$ cat src/rtl/uart_pkg.sv
// Shared UART definitions: receive-controller state encoding, default clocking
// constants and the cycles-per-bit helper used by the rx/tx blocks.
package uart_pkg;

    typedef enum logic [1:0] {
        ST_OFF    = 2'd0,
        ST_ARM    = 2'd1,
        ST_FRAME  = 2'd2,
        ST_COMMIT = 2'd3
    } ctrl_state_e;

    localparam int unsigned CLK_HZ_DEFAULT = 32'd50_000_000;
    localparam int unsigned BAUD_DEFAULT   = 32'd115_200;

    // Rounded division so the bit period error stays within half a clock.
    function automatic int unsigned cycles_per_bit(input int unsigned clk_hz,
                                                   input int unsigned baud);
        if (baud == 32'd0) begin
            return 32'd0;
        end else begin
            return (clk_hz + (baud >> 1)) / baud;
        end
    endfunction

    localparam int unsigned CYCLES_PER_BIT_DEFAULT = cycles_per_bit(CLK_HZ_DEFAULT, BAUD_DEFAULT);

endpackage

$ cat src/rtl/uart_rx_ctrl_if.sv
// Bus-side pop interface of the receive FIFO; the controller drives head data,
// valid and occupancy, the consumer drives ready.
interface uart_rx_ctrl_if #(
    parameter int P_FIFO_DEPTH = 8
);
    localparam int LW = $clog2(P_FIFO_DEPTH) + 1;

    logic [7:0]    fifo_data_o;
    logic          fifo_valid_o;
    logic          fifo_ready_i;
    logic [LW-1:0] fifo_level_o;

    modport master (
        output fifo_data_o,
        output fifo_valid_o,
        output fifo_level_o,
        input  fifo_ready_i
    );

    modport slave (
        input  fifo_data_o,
        input  fifo_valid_o,
        input  fifo_level_o,
        output fifo_ready_i
    );
endinterface

$ cat src/rtl/uart_sync_fifo.sv
// Single-clock FIFO with occupancy count; a push while full is accepted only
// when a pop frees an entry in the same cycle.
module uart_sync_fifo #(
    parameter int P_WIDTH = 8,
    parameter int P_DEPTH = 8,
    localparam int AW = $clog2(P_DEPTH),
    localparam int LW = AW + 1
) (
    input  logic               clk_i,
    input  logic               rst_i,
    input  logic               push_i,
    input  logic [P_WIDTH-1:0] data_i,
    input  logic               pop_i,
    output logic [P_WIDTH-1:0] data_o,
    output logic               full_o,
    output logic               empty_o,
    output logic [LW-1:0]      level_o
);

    logic [P_WIDTH-1:0] mem_q [P_DEPTH];
    logic [AW-1:0]      wr_ptr_q, wr_ptr_d;
    logic [AW-1:0]      rd_ptr_q, rd_ptr_d;
    logic [LW-1:0]      level_q, level_d;
    logic               do_push_s, do_pop_s;

    assign empty_o   = (level_q == {LW{1'b0}});
    assign full_o    = (level_q == LW'(P_DEPTH));
    assign do_pop_s  = pop_i & ~empty_o;
    assign do_push_s = push_i & (~full_o | do_pop_s);
    assign data_o    = mem_q[rd_ptr_q];
    assign level_o   = level_q;

    // Pointer and occupancy next state; power-of-two depth lets pointers wrap naturally.
    always_comb begin
        wr_ptr_d = wr_ptr_q;
        rd_ptr_d = rd_ptr_q;
        level_d  = level_q;
        if (do_push_s) begin
            wr_ptr_d = wr_ptr_q + AW'(1);
        end else begin
            wr_ptr_d = wr_ptr_q;
        end
        if (do_pop_s) begin
            rd_ptr_d = rd_ptr_q + AW'(1);
        end else begin
            rd_ptr_d = rd_ptr_q;
        end
        case ({do_push_s, do_pop_s})
            2'b10:   level_d = level_q + LW'(1);
            2'b01:   level_d = level_q - LW'(1);
            default: level_d = level_q;
        endcase
    end

    // Pointer and occupancy registers.
    always_ff @(posedge clk_i) begin
        if (rst_i) begin
            wr_ptr_q <= {AW{1'b0}};
            rd_ptr_q <= {AW{1'b0}};
            level_q  <= {LW{1'b0}};
        end else begin
            wr_ptr_q <= wr_ptr_d;
            rd_ptr_q <= rd_ptr_d;
            level_q  <= level_d;
        end
    end

    // Storage array; contents are don't-care until written.
    always_ff @(posedge clk_i) begin
        if (do_push_s) begin
            mem_q[wr_ptr_q] <= data_i;
        end
    end

endmodule

$ cat src/rtl/uart_rx_ctrl.sv
// Receive-side sequencer for one uart_rx: arms/disarms it, gathers per-frame
// status, commits bytes into a FIFO and keeps error, overrun and idle statistics.
module uart_rx_ctrl
    import uart_pkg::*;
#(
    parameter int P_FIFO_DEPTH  = 8,
    parameter int P_DROP_ERR    = 1,
    parameter int P_IDLE_CYCLES = 0,
    parameter int P_CNT_W       = 8
) (
    input  logic               clk_i,
    input  logic               rst_i,
    input  logic               start_i,
    input  logic               stop_i,
    input  logic               parity_en_cfg_i,
    input  logic               parity_sel_cfg_i,
    input  logic               clear_stats_i,
    output logic               rx_enable_o,
    output logic               rx_parity_en_o,
    output logic               rx_parity_sel_o,
    input  logic [7:0]         rx_data_i,
    input  logic               rx_busy_i,
    input  logic               rx_data_ready_i,
    input  logic               rx_parity_err_i,
    input  logic               rx_framing_err_i,
    uart_rx_ctrl_if.master     fifo_if,
    output logic               overrun_o,
    output logic [P_CNT_W-1:0] parity_err_cnt_o,
    output logic [P_CNT_W-1:0] framing_err_cnt_o,
    output logic               idle_timeout_o,
    output logic               armed_o
);

    localparam int LW = $clog2(P_FIFO_DEPTH) + 1;
    localparam int IW = (P_IDLE_CYCLES > 0) ? $clog2(P_IDLE_CYCLES + 1) : 1;
    localparam logic [IW-1:0] IDLE_MAX = IW'(P_IDLE_CYCLES);
    localparam logic IDLE_EN  = (P_IDLE_CYCLES > 0);
    localparam logic DROP_ERR = (P_DROP_ERR != 0);

    function automatic logic [P_CNT_W-1:0] sat_inc(input logic [P_CNT_W-1:0] v);
        if (&v) begin
            return v;
        end else begin
            return v + P_CNT_W'(1);
        end
    endfunction

    ctrl_state_e        state_q, state_d;
    logic               rx_en_q, rx_en_d;
    logic               armed_q, armed_d;
    logic               par_en_q, par_en_d;
    logic               par_sel_q, par_sel_d;
    logic               stop_pend_q, stop_pend_d;
    logic               got_q, got_d;
    logic               perr_q, perr_d;
    logic               ferr_q, ferr_d;
    logic               busy_prev_q, drdy_prev_q;
    logic [P_CNT_W-1:0] par_cnt_q, par_cnt_d;
    logic [P_CNT_W-1:0] frm_cnt_q, frm_cnt_d;
    logic               overrun_q, overrun_d;
    logic [IW-1:0]      idle_cnt_q, idle_cnt_d;
    logic               idle_run_q, idle_run_d;
    logic               idle_pulse_q, idle_pulse_d;

    logic               push_s, pop_s;
    logic               fifo_full_s, fifo_empty_s;
    logic [7:0]         fifo_data_s;
    logic [LW-1:0]      fifo_level_s;

    assign pop_s = fifo_if.fifo_ready_i & ~fifo_empty_s;

    uart_sync_fifo #(
        .P_WIDTH (8),
        .P_DEPTH (P_FIFO_DEPTH)
    ) u_fifo (
        .clk_i   (clk_i),
        .rst_i   (rst_i),
        .push_i  (push_s),
        .data_i  (rx_data_i),
        .pop_i   (pop_s),
        .data_o  (fifo_data_s),
        .full_o  (fifo_full_s),
        .empty_o (fifo_empty_s),
        .level_o (fifo_level_s)
    );

    // Controller next state, per-frame flags, statistics and idle timer.
    always_comb begin
        state_d      = state_q;
        par_en_d     = par_en_q;
        par_sel_d    = par_sel_q;
        stop_pend_d  = stop_pend_q;
        got_d        = got_q;
        perr_d       = perr_q;
        ferr_d       = ferr_q;
        par_cnt_d    = par_cnt_q;
        frm_cnt_d    = frm_cnt_q;
        overrun_d    = overrun_q;
        idle_cnt_d   = idle_cnt_q;
        idle_run_d   = idle_run_q;
        idle_pulse_d = 1'b0;
        push_s       = 1'b0;

        case (state_q)
            ST_OFF: begin
                if (start_i) begin
                    state_d   = ST_ARM;
                    par_en_d  = parity_en_cfg_i;
                    par_sel_d = parity_sel_cfg_i;
                end else begin
                    state_d = ST_OFF;
                end
            end
            ST_ARM: begin
                // A frame already under way outranks a disarm request.
                if (rx_busy_i) begin
                    state_d     = ST_FRAME;
                    got_d       = 1'b0;
                    perr_d      = 1'b0;
                    ferr_d      = 1'b0;
                    stop_pend_d = stop_pend_q | stop_i;
                end else if (stop_i) begin
                    state_d = ST_OFF;
                end else begin
                    state_d = ST_ARM;
                end
            end
            ST_FRAME: begin
                if (rx_data_ready_i & ~drdy_prev_q) begin
                    got_d = 1'b1;
                end else begin
                    got_d = got_q;
                end
                perr_d      = perr_q | rx_parity_err_i;
                ferr_d      = ferr_q | rx_framing_err_i;
                stop_pend_d = stop_pend_q | stop_i;
                if (busy_prev_q & ~rx_busy_i) begin
                    state_d = ST_COMMIT;
                end else begin
                    state_d = ST_FRAME;
                end
            end
            ST_COMMIT: begin
                push_s = got_q & ~(DROP_ERR & (perr_q | ferr_q));
                if (got_q & perr_q) begin
                    par_cnt_d = sat_inc(par_cnt_q);
                end else begin
                    par_cnt_d = par_cnt_q;
                end
                if (got_q & ferr_q) begin
                    frm_cnt_d = sat_inc(frm_cnt_q);
                end else begin
                    frm_cnt_d = frm_cnt_q;
                end
                if (stop_pend_q | stop_i) begin
                    state_d     = ST_OFF;
                    stop_pend_d = 1'b0;
                end else begin
                    state_d = ST_ARM;
                end
            end
            default: begin
                state_d = ST_OFF;
            end
        endcase

        if (push_s & fifo_full_s & ~pop_s) begin
            overrun_d = 1'b1;
        end else begin
            overrun_d = overrun_q;
        end

        // Timer restarts on every accepted byte and freezes once it has fired.
        if (push_s) begin
            idle_cnt_d = {IW{1'b0}};
            idle_run_d = IDLE_EN;
        end else if ((state_q == ST_ARM) && idle_run_q && (idle_cnt_q != IDLE_MAX)) begin
            idle_cnt_d   = idle_cnt_q + IW'(1);
            idle_pulse_d = (idle_cnt_d == IDLE_MAX);
        end else begin
            idle_cnt_d = idle_cnt_q;
        end
        idle_run_d   = idle_run_d & (state_d != ST_OFF);
        idle_pulse_d = idle_pulse_d & (state_d != ST_OFF);

        par_cnt_d = clear_stats_i ? {P_CNT_W{1'b0}} : par_cnt_d;
        frm_cnt_d = clear_stats_i ? {P_CNT_W{1'b0}} : frm_cnt_d;
        overrun_d = clear_stats_i ? 1'b0 : overrun_d;

        rx_en_d = (state_d != ST_OFF);
        armed_d = (state_d != ST_OFF);
    end

    // Controller and statistics registers.
    always_ff @(posedge clk_i) begin
        if (rst_i) begin
            state_q      <= ST_OFF;
            rx_en_q      <= 1'b0;
            armed_q      <= 1'b0;
            par_en_q     <= 1'b0;
            par_sel_q    <= 1'b0;
            stop_pend_q  <= 1'b0;
            got_q        <= 1'b0;
            perr_q       <= 1'b0;
            ferr_q       <= 1'b0;
            busy_prev_q  <= 1'b0;
            drdy_prev_q  <= 1'b0;
            par_cnt_q    <= {P_CNT_W{1'b0}};
            frm_cnt_q    <= {P_CNT_W{1'b0}};
            overrun_q    <= 1'b0;
            idle_cnt_q   <= {IW{1'b0}};
            idle_run_q   <= 1'b0;
            idle_pulse_q <= 1'b0;
        end else begin
            state_q      <= state_d;
            rx_en_q      <= rx_en_d;
            armed_q      <= armed_d;
            par_en_q     <= par_en_d;
            par_sel_q    <= par_sel_d;
            stop_pend_q  <= stop_pend_d;
            got_q        <= got_d;
            perr_q       <= perr_d;
            ferr_q       <= ferr_d;
            busy_prev_q  <= rx_busy_i;
            drdy_prev_q  <= rx_data_ready_i;
            par_cnt_q    <= par_cnt_d;
            frm_cnt_q    <= frm_cnt_d;
            overrun_q    <= overrun_d;
            idle_cnt_q   <= idle_cnt_d;
            idle_run_q   <= idle_run_d;
            idle_pulse_q <= idle_pulse_d;
        end
    end

    assign rx_enable_o        = rx_en_q;
    assign armed_o            = armed_q;
    assign rx_parity_en_o     = par_en_q;
    assign rx_parity_sel_o    = par_sel_q;
    assign overrun_o          = overrun_q;
    assign parity_err_cnt_o   = par_cnt_q;
    assign framing_err_cnt_o  = frm_cnt_q;
    assign idle_timeout_o     = idle_pulse_q;
    assign fifo_if.fifo_data_o  = fifo_data_s;
    assign fifo_if.fifo_valid_o = ~fifo_empty_s;
    assign fifo_if.fifo_level_o = fifo_level_s;

endmodule
$ cat src/flat_wrapper.sv
// flat-port wrapper written by rule: the top's interface ports become plain ports
module uart_rx_ctrl_flat import uart_pkg::*;
#(
    parameter int P_FIFO_DEPTH  = 8,
    parameter int P_DROP_ERR    = 1,
    parameter int P_IDLE_CYCLES = 0,
    parameter int P_CNT_W       = 8
)
  (clk_i, rst_i, start_i, stop_i, parity_en_cfg_i, parity_sel_cfg_i, clear_stats_i, rx_enable_o, rx_parity_en_o, rx_parity_sel_o, rx_data_i, rx_busy_i, rx_data_ready_i, rx_parity_err_i, rx_framing_err_i, overrun_o, parity_err_cnt_o, framing_err_cnt_o, idle_timeout_o, armed_o, fifo_if_fifo_data_o, fifo_if_fifo_valid_o, fifo_if_fifo_level_o, fifo_if_fifo_ready_i);
  uart_rx_ctrl_if #(.P_FIFO_DEPTH(P_FIFO_DEPTH)) fifo_if_i ();
  input  logic clk_i;
  input  logic rst_i;
  input  logic start_i;
  input  logic stop_i;
  input  logic parity_en_cfg_i;
  input  logic parity_sel_cfg_i;
  input  logic clear_stats_i;
  output logic rx_enable_o;
  output logic rx_parity_en_o;
  output logic rx_parity_sel_o;
  input  logic [7:0] rx_data_i;
  input  logic rx_busy_i;
  input  logic rx_data_ready_i;
  input  logic rx_parity_err_i;
  input  logic rx_framing_err_i;
  output logic overrun_o;
  output logic [P_CNT_W-1:0] parity_err_cnt_o;
  output logic [P_CNT_W-1:0] framing_err_cnt_o;
  output logic idle_timeout_o;
  output logic armed_o;
  output wire logic [$bits(fifo_if_i.fifo_data_o)-1:0] fifo_if_fifo_data_o;
  output wire logic [$bits(fifo_if_i.fifo_valid_o)-1:0] fifo_if_fifo_valid_o;
  output wire logic [$bits(fifo_if_i.fifo_level_o)-1:0] fifo_if_fifo_level_o;
  input wire logic [$bits(fifo_if_i.fifo_ready_i)-1:0] fifo_if_fifo_ready_i;
  assign fifo_if_fifo_data_o = fifo_if_i.fifo_data_o;
  assign fifo_if_fifo_valid_o = fifo_if_i.fifo_valid_o;
  assign fifo_if_fifo_level_o = fifo_if_i.fifo_level_o;
  assign fifo_if_i.fifo_ready_i = fifo_if_fifo_ready_i;
  uart_rx_ctrl #(.P_FIFO_DEPTH(P_FIFO_DEPTH), .P_DROP_ERR(P_DROP_ERR), .P_IDLE_CYCLES(P_IDLE_CYCLES), .P_CNT_W(P_CNT_W)) u_core (.clk_i(clk_i), .rst_i(rst_i), .start_i(start_i), .stop_i(stop_i), .parity_en_cfg_i(parity_en_cfg_i), .parity_sel_cfg_i(parity_sel_cfg_i), .clear_stats_i(clear_stats_i), .rx_enable_o(rx_enable_o), .rx_parity_en_o(rx_parity_en_o), .rx_parity_sel_o(rx_parity_sel_o), .rx_data_i(rx_data_i), .rx_busy_i(rx_busy_i), .rx_data_ready_i(rx_data_ready_i), .rx_parity_err_i(rx_parity_err_i), .rx_framing_err_i(rx_framing_err_i), .fifo_if(fifo_if_i), .overrun_o(overrun_o), .parity_err_cnt_o(parity_err_cnt_o), .framing_err_cnt_o(framing_err_cnt_o), .idle_timeout_o(idle_timeout_o), .armed_o(armed_o));
endmodule
$ cat config.mk
export PLATFORM = ihp-sg13g2
export DESIGN_NAME = uart_rx_ctrl_flat
export DESIGN_NICKNAME = d
export VERILOG_FILES = /design/src/rtl/uart_pkg.sv /design/src/rtl/uart_rx_ctrl_if.sv /design/src/rtl/uart_sync_fifo.sv /design/src/rtl/uart_rx_ctrl.sv /design/src/flat_wrapper.sv
export SDC_FILE = /design/constraint.sdc
export NUM_CORES = 1
export LEC_CHECK = 0
export BUFFER_PORTS_ARGS = -buffer_cell sg13g2_buf_2
export CORE_ASPECT_RATIO = 1.5
export CORE_MARGIN = 20
export CORE_UTILIZATION = 53
export DETAILED_ROUTE_END_ITERATION = 16
export PLACE_DENSITY = 0.78
export SLEW_MARGIN = 20
export SYNTH_ARGS = -nofsm -noshare
export SYNTH_HDL_FRONTEND = slang
export SYNTH_SLANG_ARGS = --single-unit
export TNS_END_PERCENT = 1
$ cat constraint.sdc
create_clock -name clk_i -period 1.2 [get_ports clk_i]
set_input_delay 0.24 -clock clk_i [delete_from_list [all_inputs] [get_ports clk_i]]
set_output_delay 0.24 -clock clk_i [all_outputs]
set_load 0.01 [all_outputs]
Word level (Yosys, flattened, before mapping)
Memories as Yosys holds them, arrays and structs flattened. A register that Yosys moved wholly into a read port is not among the register bits. Index checks and enable logic that the tools add are counted.

Register bits: 41. RAM bits: 64. Input port bits: 20. Output and inout bits: 35. Word-level logic and storage cells: 103. Memories kept: 1.

Memory list: u_core.u_fifo.mem_q (depth 8, bits a word 8, rd ports 1, clocked after memory_dff 1, write ports 1, RTL line uart_sync_fifo.sv:20) `logic [P_WIDTH-1:0] mem_q [P_DEPTH];`.

Add/sub/neg operators: 7. Equal/unequal tests: 9. Multiplexer cells: 23. Bitwise logic cells: 26. Reductions and logical operators: 18.

Operators by type and width (count): adder 8 x 1 -> 8 bit, second input constant (2); AND reduction 8 bit (2); two-way mux 1 bit (14); bitwise AND 1 bit (12); AND reduction 3 bit (4); inverter 1 bit (9); one-hot mux 2 bit (4 select lines) (1); one-hot mux 4 bit (2 select lines) (1); adder 3 x 1 -> 3 bit, second input constant (2); equality test 2 bit, second input constant (3); two-way mux 3 bit (2); one-hot mux 1 bit (2 select lines) (3); nonzero test 2 bit (3); OR 1 bit (5); adder 4 x 1 -> 4 bit, second input constant (1); equality test 2 x 1 -> 1 bit, second input constant (2); equality test 4 bit, second input constant (1); zero test 4 bit (1); inequality test 2 x 1 -> 1 bit, second input constant (2); AND reduction 2 bit (2); OR reduction 2 bit (2); subtractor 4 x 1 -> 4 bit, second input constant (1); one-hot mux 1 bit (3 select lines) (1); nonzero test 3 bit (1); other kinds (5) (6).

Depth between registers and ports, before layout
Depth in word-level cells: 8. Mapped depth: 8. Gate-level depth less buffers: 5.

Cells and area by module
From an unflattened synthesis, not the netlist that was laid out.

Cell total of the unflattened synthesis: 419. Area, all modules: 9445.8 um2.

By module, submodules not included: uart_sync_fifo (times used 1, cells an instance 251, area each 6638.9 um2, sequential area each 3772.1 um2); uart_rx_ctrl (times used 1, cells an instance 168, area each 2806.9 um2, sequential area each 1518.7 um2).

Least setup slack after synthesis
Ideal clock, no wire load.

Kind: register to output. Start point: register with a tool-made name. End point: output port fifo_if_fifo_data_o[0]. Data arrival time: 962 ps. Data required time: 960 ps. Setup slack: -2 ps. Stages on the path, launching flop included: 5. Path buffers: 2. Path through: dfrbpq_1 > buf_2 > buf_2 > mux4_1 > mux2_1.

RTL lines: end: declaration (RTL line flat_wrapper.sv:31) `output wire logic [$bits(fifo_if_i.fifo_data_o)-1:0] fifo_if_fifo_data_o;`.

==> flow_metrics.env <==
export IMPL_status="finished with violations"
export IMPL_failed_checks="fanout limit, setup timing"
export IMPL_die_outline_area_um2=30700
export IMPL_grt_use_total=0.0733
export IMPL_postLayoutCoreUtil=0.671
export IMPL_synth_warning_count=1
export IMPL_drt_vias_per_instance=5.70
export IMPL_timing_worst_slew_pin_value_ns=0.269
export IMPL_timing_critical_path_required_ns=0.96
export IMPL_number_of_antenna_violations_at_the_first_check_in_global_routing=0
export IMPL_grt_pass1_vias=3563
export IMPL_cts_num_sinks=108
export IMPL_final_fill_count=792
export IMPL_initial_core_util=0.553
export IMPL_layout_drive_gt1_share=0.199
export IMPL_timing_final_ws_setup_ns=-0.149
export IMPL_worst_path_dominant_cell_family="multiplexers"
export IMPL_fmax_ghz=0.741
export IMPL_place_gp_congestion=0.530
export IMPL_well_tap_count=0
export IMPL_setup_fix_bufs_post_cts=0
export IMPL_fanout_violations=1
export IMPL_pin_count_of_the_biggest_net_entering_global_routing=17
export IMPL_cts_htree_levels=4
export IMPL_cts_max_path_buffers=2
export IMPL_grt_overflow=0
export IMPL_crit_path_start_kind="register"
export IMPL_layout_min_cycle_time_ns=1.35
export IMPL_synth_area_leaders="dfrbpq_1, mux2_1, mux4_1"
export IMPL_area_growth_pct=21.5
export IMPL_detail_route_first_pass_iterations=4
export IMPL_count_of_mapped_cells_out_of_synthesis=420
export IMPL_cts_reportedPaths_clkPinSlew_ns=0.03
export IMPL_power_combinational_fraction=0.084
export IMPL_worst_path_max_fanout=3
export IMPL_yosys_register_bits=108
export IMPL_first_pass_grt_wire_length_um=24800
export IMPL_design_final_nets=630
export IMPL_crit_type="register to output pin"
export IMPL_min_delay_path_class="primary input to register"
export IMPL_site_row_count=42
export IMPL_drv_max_cap_violation_count=0
export IMPL_p_clk_frac=0.342
export IMPL_synth_area_per_cell_um2=22.9
export IMPL_switchingPower_mw=1.41
export IMPL_synth_seq_area_share=0.551
export IMPL_worstSetupEndpointType="output pin"
export IMPL_place_ws_ns=-0.0397
export IMPL_cpPeakStageDelay_ns=0.24
export IMPL_n_antenna_cell=0
export IMPL_swShare=0.161
export IMPL_tritoncts_clock_tree="built"
export IMPL_count_of_final_setup_violators=25
export IMPL_worst_case_reg_to_reg_path_depth=6
export IMPL_synth_top_cell_area_share=0.551
export IMPL_cts_buffers=17
export IMPL_cellLeakagePower_nw=436
export IMPL_grt_setup_unrepaired="yes"
export IMPL_die_x_um=150
export IMPL_timing_max_slew_rel_slack=0.893
export IMPL_powerDensity_nw_per_um2=753
export IMPL_route_antenna_remaining_nets=0
export IMPL_portBuffers=54
export IMPL_worst_ep_arrival_time_ns=1.11
export IMPL_internal_power_mw=7.38
export IMPL_hold_viol_final=0
export IMPL_dp_hpwl_um=12400
export IMPL_top_level_ports=55
export IMPL_route_vias_total=3489
export IMPL_core_area_um2=17400
export IMPL_netlist_top_cell_by_area="dfrbpq_1"
export IMPL_critical_path_slowest_cell="mux4_1"
export IMPL_clkLatencyLatePin_ns=0.30
export IMPL_drt_wl_total_um=16100
export IMPL_timing_critical_path_depth=4
export IMPL_number_of_unique_standard_cell_types_used_by_synthesis=41
export IMPL_timing_max_transition_violations_final=0
export IMPL_worst_hold_path_num_cells=2
export IMPL_root_buffer="buf_8"
export IMPL_peakVddDrop_mv=14.6
export IMPL_cts_hold_bufs=0
export IMPL_wl_per_cell_um=26.2
export IMPL_worst_clock_skew_ns=0.00465
export IMPL_path_cells="buf_4 -> mux4_1 -> mux2_1 -> buf_2"
export IMPL_drt_iter0_drc=231
export IMPL_power_share_sequential=0.574
export IMPL_die_height_um=205
export IMPL_mappedNetlistArea_um2=9600
export IMPL_critical_path_buf_inv_count=2
export IMPL_fin_crit_sh=1.12
export IMPL_setup_slack_on_the_worst_flop_to_flop_path_ns=-0.02
export IMPL_residual_drc=0
-- power by group through the flow --
stage          combinational [mW]  sequential [mW]  clock (mW)
3_3_place_gp                0.697             5.08           0
5_1_grt                     0.803             5.05        3.18
4_1_cts                     0.738             5.04        3.05
6_report                    0.741             5.05        3.00
3_5_place_dp                0.719             5.09           0
2_1_floorplan               0.502             5.08           0
-- cell families after synthesis --
family          synth area share
simple gates               0.127
xor+xnor                  0.0106
compound gates            0.0353
mux                        0.205
other cells             0.000756
flops                      0.551
buf+inv                   0.0699
-- per-layer routing --
| metal | global-route usage | vias up | wire length (µm) |
|---|---|---|---|
| Metal5 | 0 | - | 14 |
| Metal4 | 0 | 2 | 310 |
| Metal3 | 0.0970 | 65 | 5890 |
| Metal2 | 0.208 | 1549 | 9840 |
| Metal1 | - | 1873 | - |
-- synthesized netlist by cell type (all sizes together) --
library cell	n
or2	2
nand2	14
and3	7
nand3b	1
nor2	27
nand3	19
or3	2
nor2b	10
nor3	18
mux2	75
a21oi	21
xnor2	2
tiehi	1
nor4	2
and4	5
a22oi	2
mux4	16
buf	40
a221oi	1
xor2	5
inv	14
dfrbpq	108
or4	4
nand2b	2
o21ai	9
and2	4
a21o	2
nand4	7
-- sequential cells by signal, indices dropped and copies added, names as in the netlist, 2 cells and up, named ones only --
| register | count |
|---|---|
| u_core.u_fifo.mem_q | 64 |
| u_core.u_fifo.rd_ptr_q | 3 |
| u_core.state_q | 2 |
| u_core.u_fifo.level_o | 4 |
| u_core.u_fifo.wr_ptr_q | 3 |
| u_core.parity_err_cnt_o | 8 |
| u_core.framing_err_cnt_o | 8 |
-- layout by cell type, fill, tap and decap left out, drive strengths merged, types with 4 or more instances in the layout --
| cell type | netlist | routed |
|---|---|---|
| nor2 | 27 | 27 |
| a21oi | 21 | 21 |
| inv | 14 | 18 |
| buf | 40 | 121 |
| or4 | 4 | 4 |
| mux4 | 16 | 16 |
| and4 | 5 | 5 |
| nand3 | 19 | 19 |
| nand2 | 14 | 14 |
| tiehi | 1 | 108 |
| dfrbpq | 108 | 108 |
| and2 | 4 | 4 |
| nand4 | 7 | 7 |
| o21ai | 9 | 9 |
| mux2 | 75 | 75 |
| nor2b | 10 | 10 |
| nor3 | 18 | 18 |
| and3 | 7 | 7 |
| xor2 | 5 | 5 |
-- what timing repair did --
item                       CTS  global route
setup endpoints to repair   35            79
gates cloned                 0             0
gates resized for setup     12             7
pin swaps                    4             5
-- stage by stage --
step / hold slack [ns] / cell area, µm² / power, mW / setup TNS [ns] / std cells
3_3_place_gp: 0.265 / 10800 / 5.78 / -0.0800 / 591
4_1_cts: 0.0854 / 11600 / 8.84 / -1.28 / 612
2_1_floorplan: 0.255 / 10400 / 5.58 / 0 / 527
3_5_place_dp: 0.268 / 10800 / 5.81 / -0.243 / 591
5_1_grt: 0.0866 / 11700 / 9.04 / -3.83 / 612
6_report: 0.100 / 11700 / 8.79 / -1.18 / 612
-- final timing paths --
check                                       start                         to
worst max-delay path                     register     fifo_if_fifo_data_o[3]
worst min-delay path              rx_data_ready_i         u_core.drdy_prev_q
worst max register to register  u_core.state_q[1]  u_core.u_fifo.mem_q[3][1]
worst min register to register  u_core.idle_cnt_q      u_core.idle_timeout_o
-- layout make-up --
| type | instances | area (µm²) | area share |
|---|---|---|---|
| multi-input combinational | 257 | 3630 | 0.311 |
| clock inverter | 4 | 21.8 | 0.00187 |
| inverter | 14 | 79.8 | 0.00684 |
| clock buffer | 17 | 749 | 0.0642 |
| sequential | 108 | 5300 | 0.454 |
| tie | 108 | 784 | 0.0672 |
| timing repair buffer | 104 | 1100 | 0.0946 |
Power figures use the tool's default switching activity.
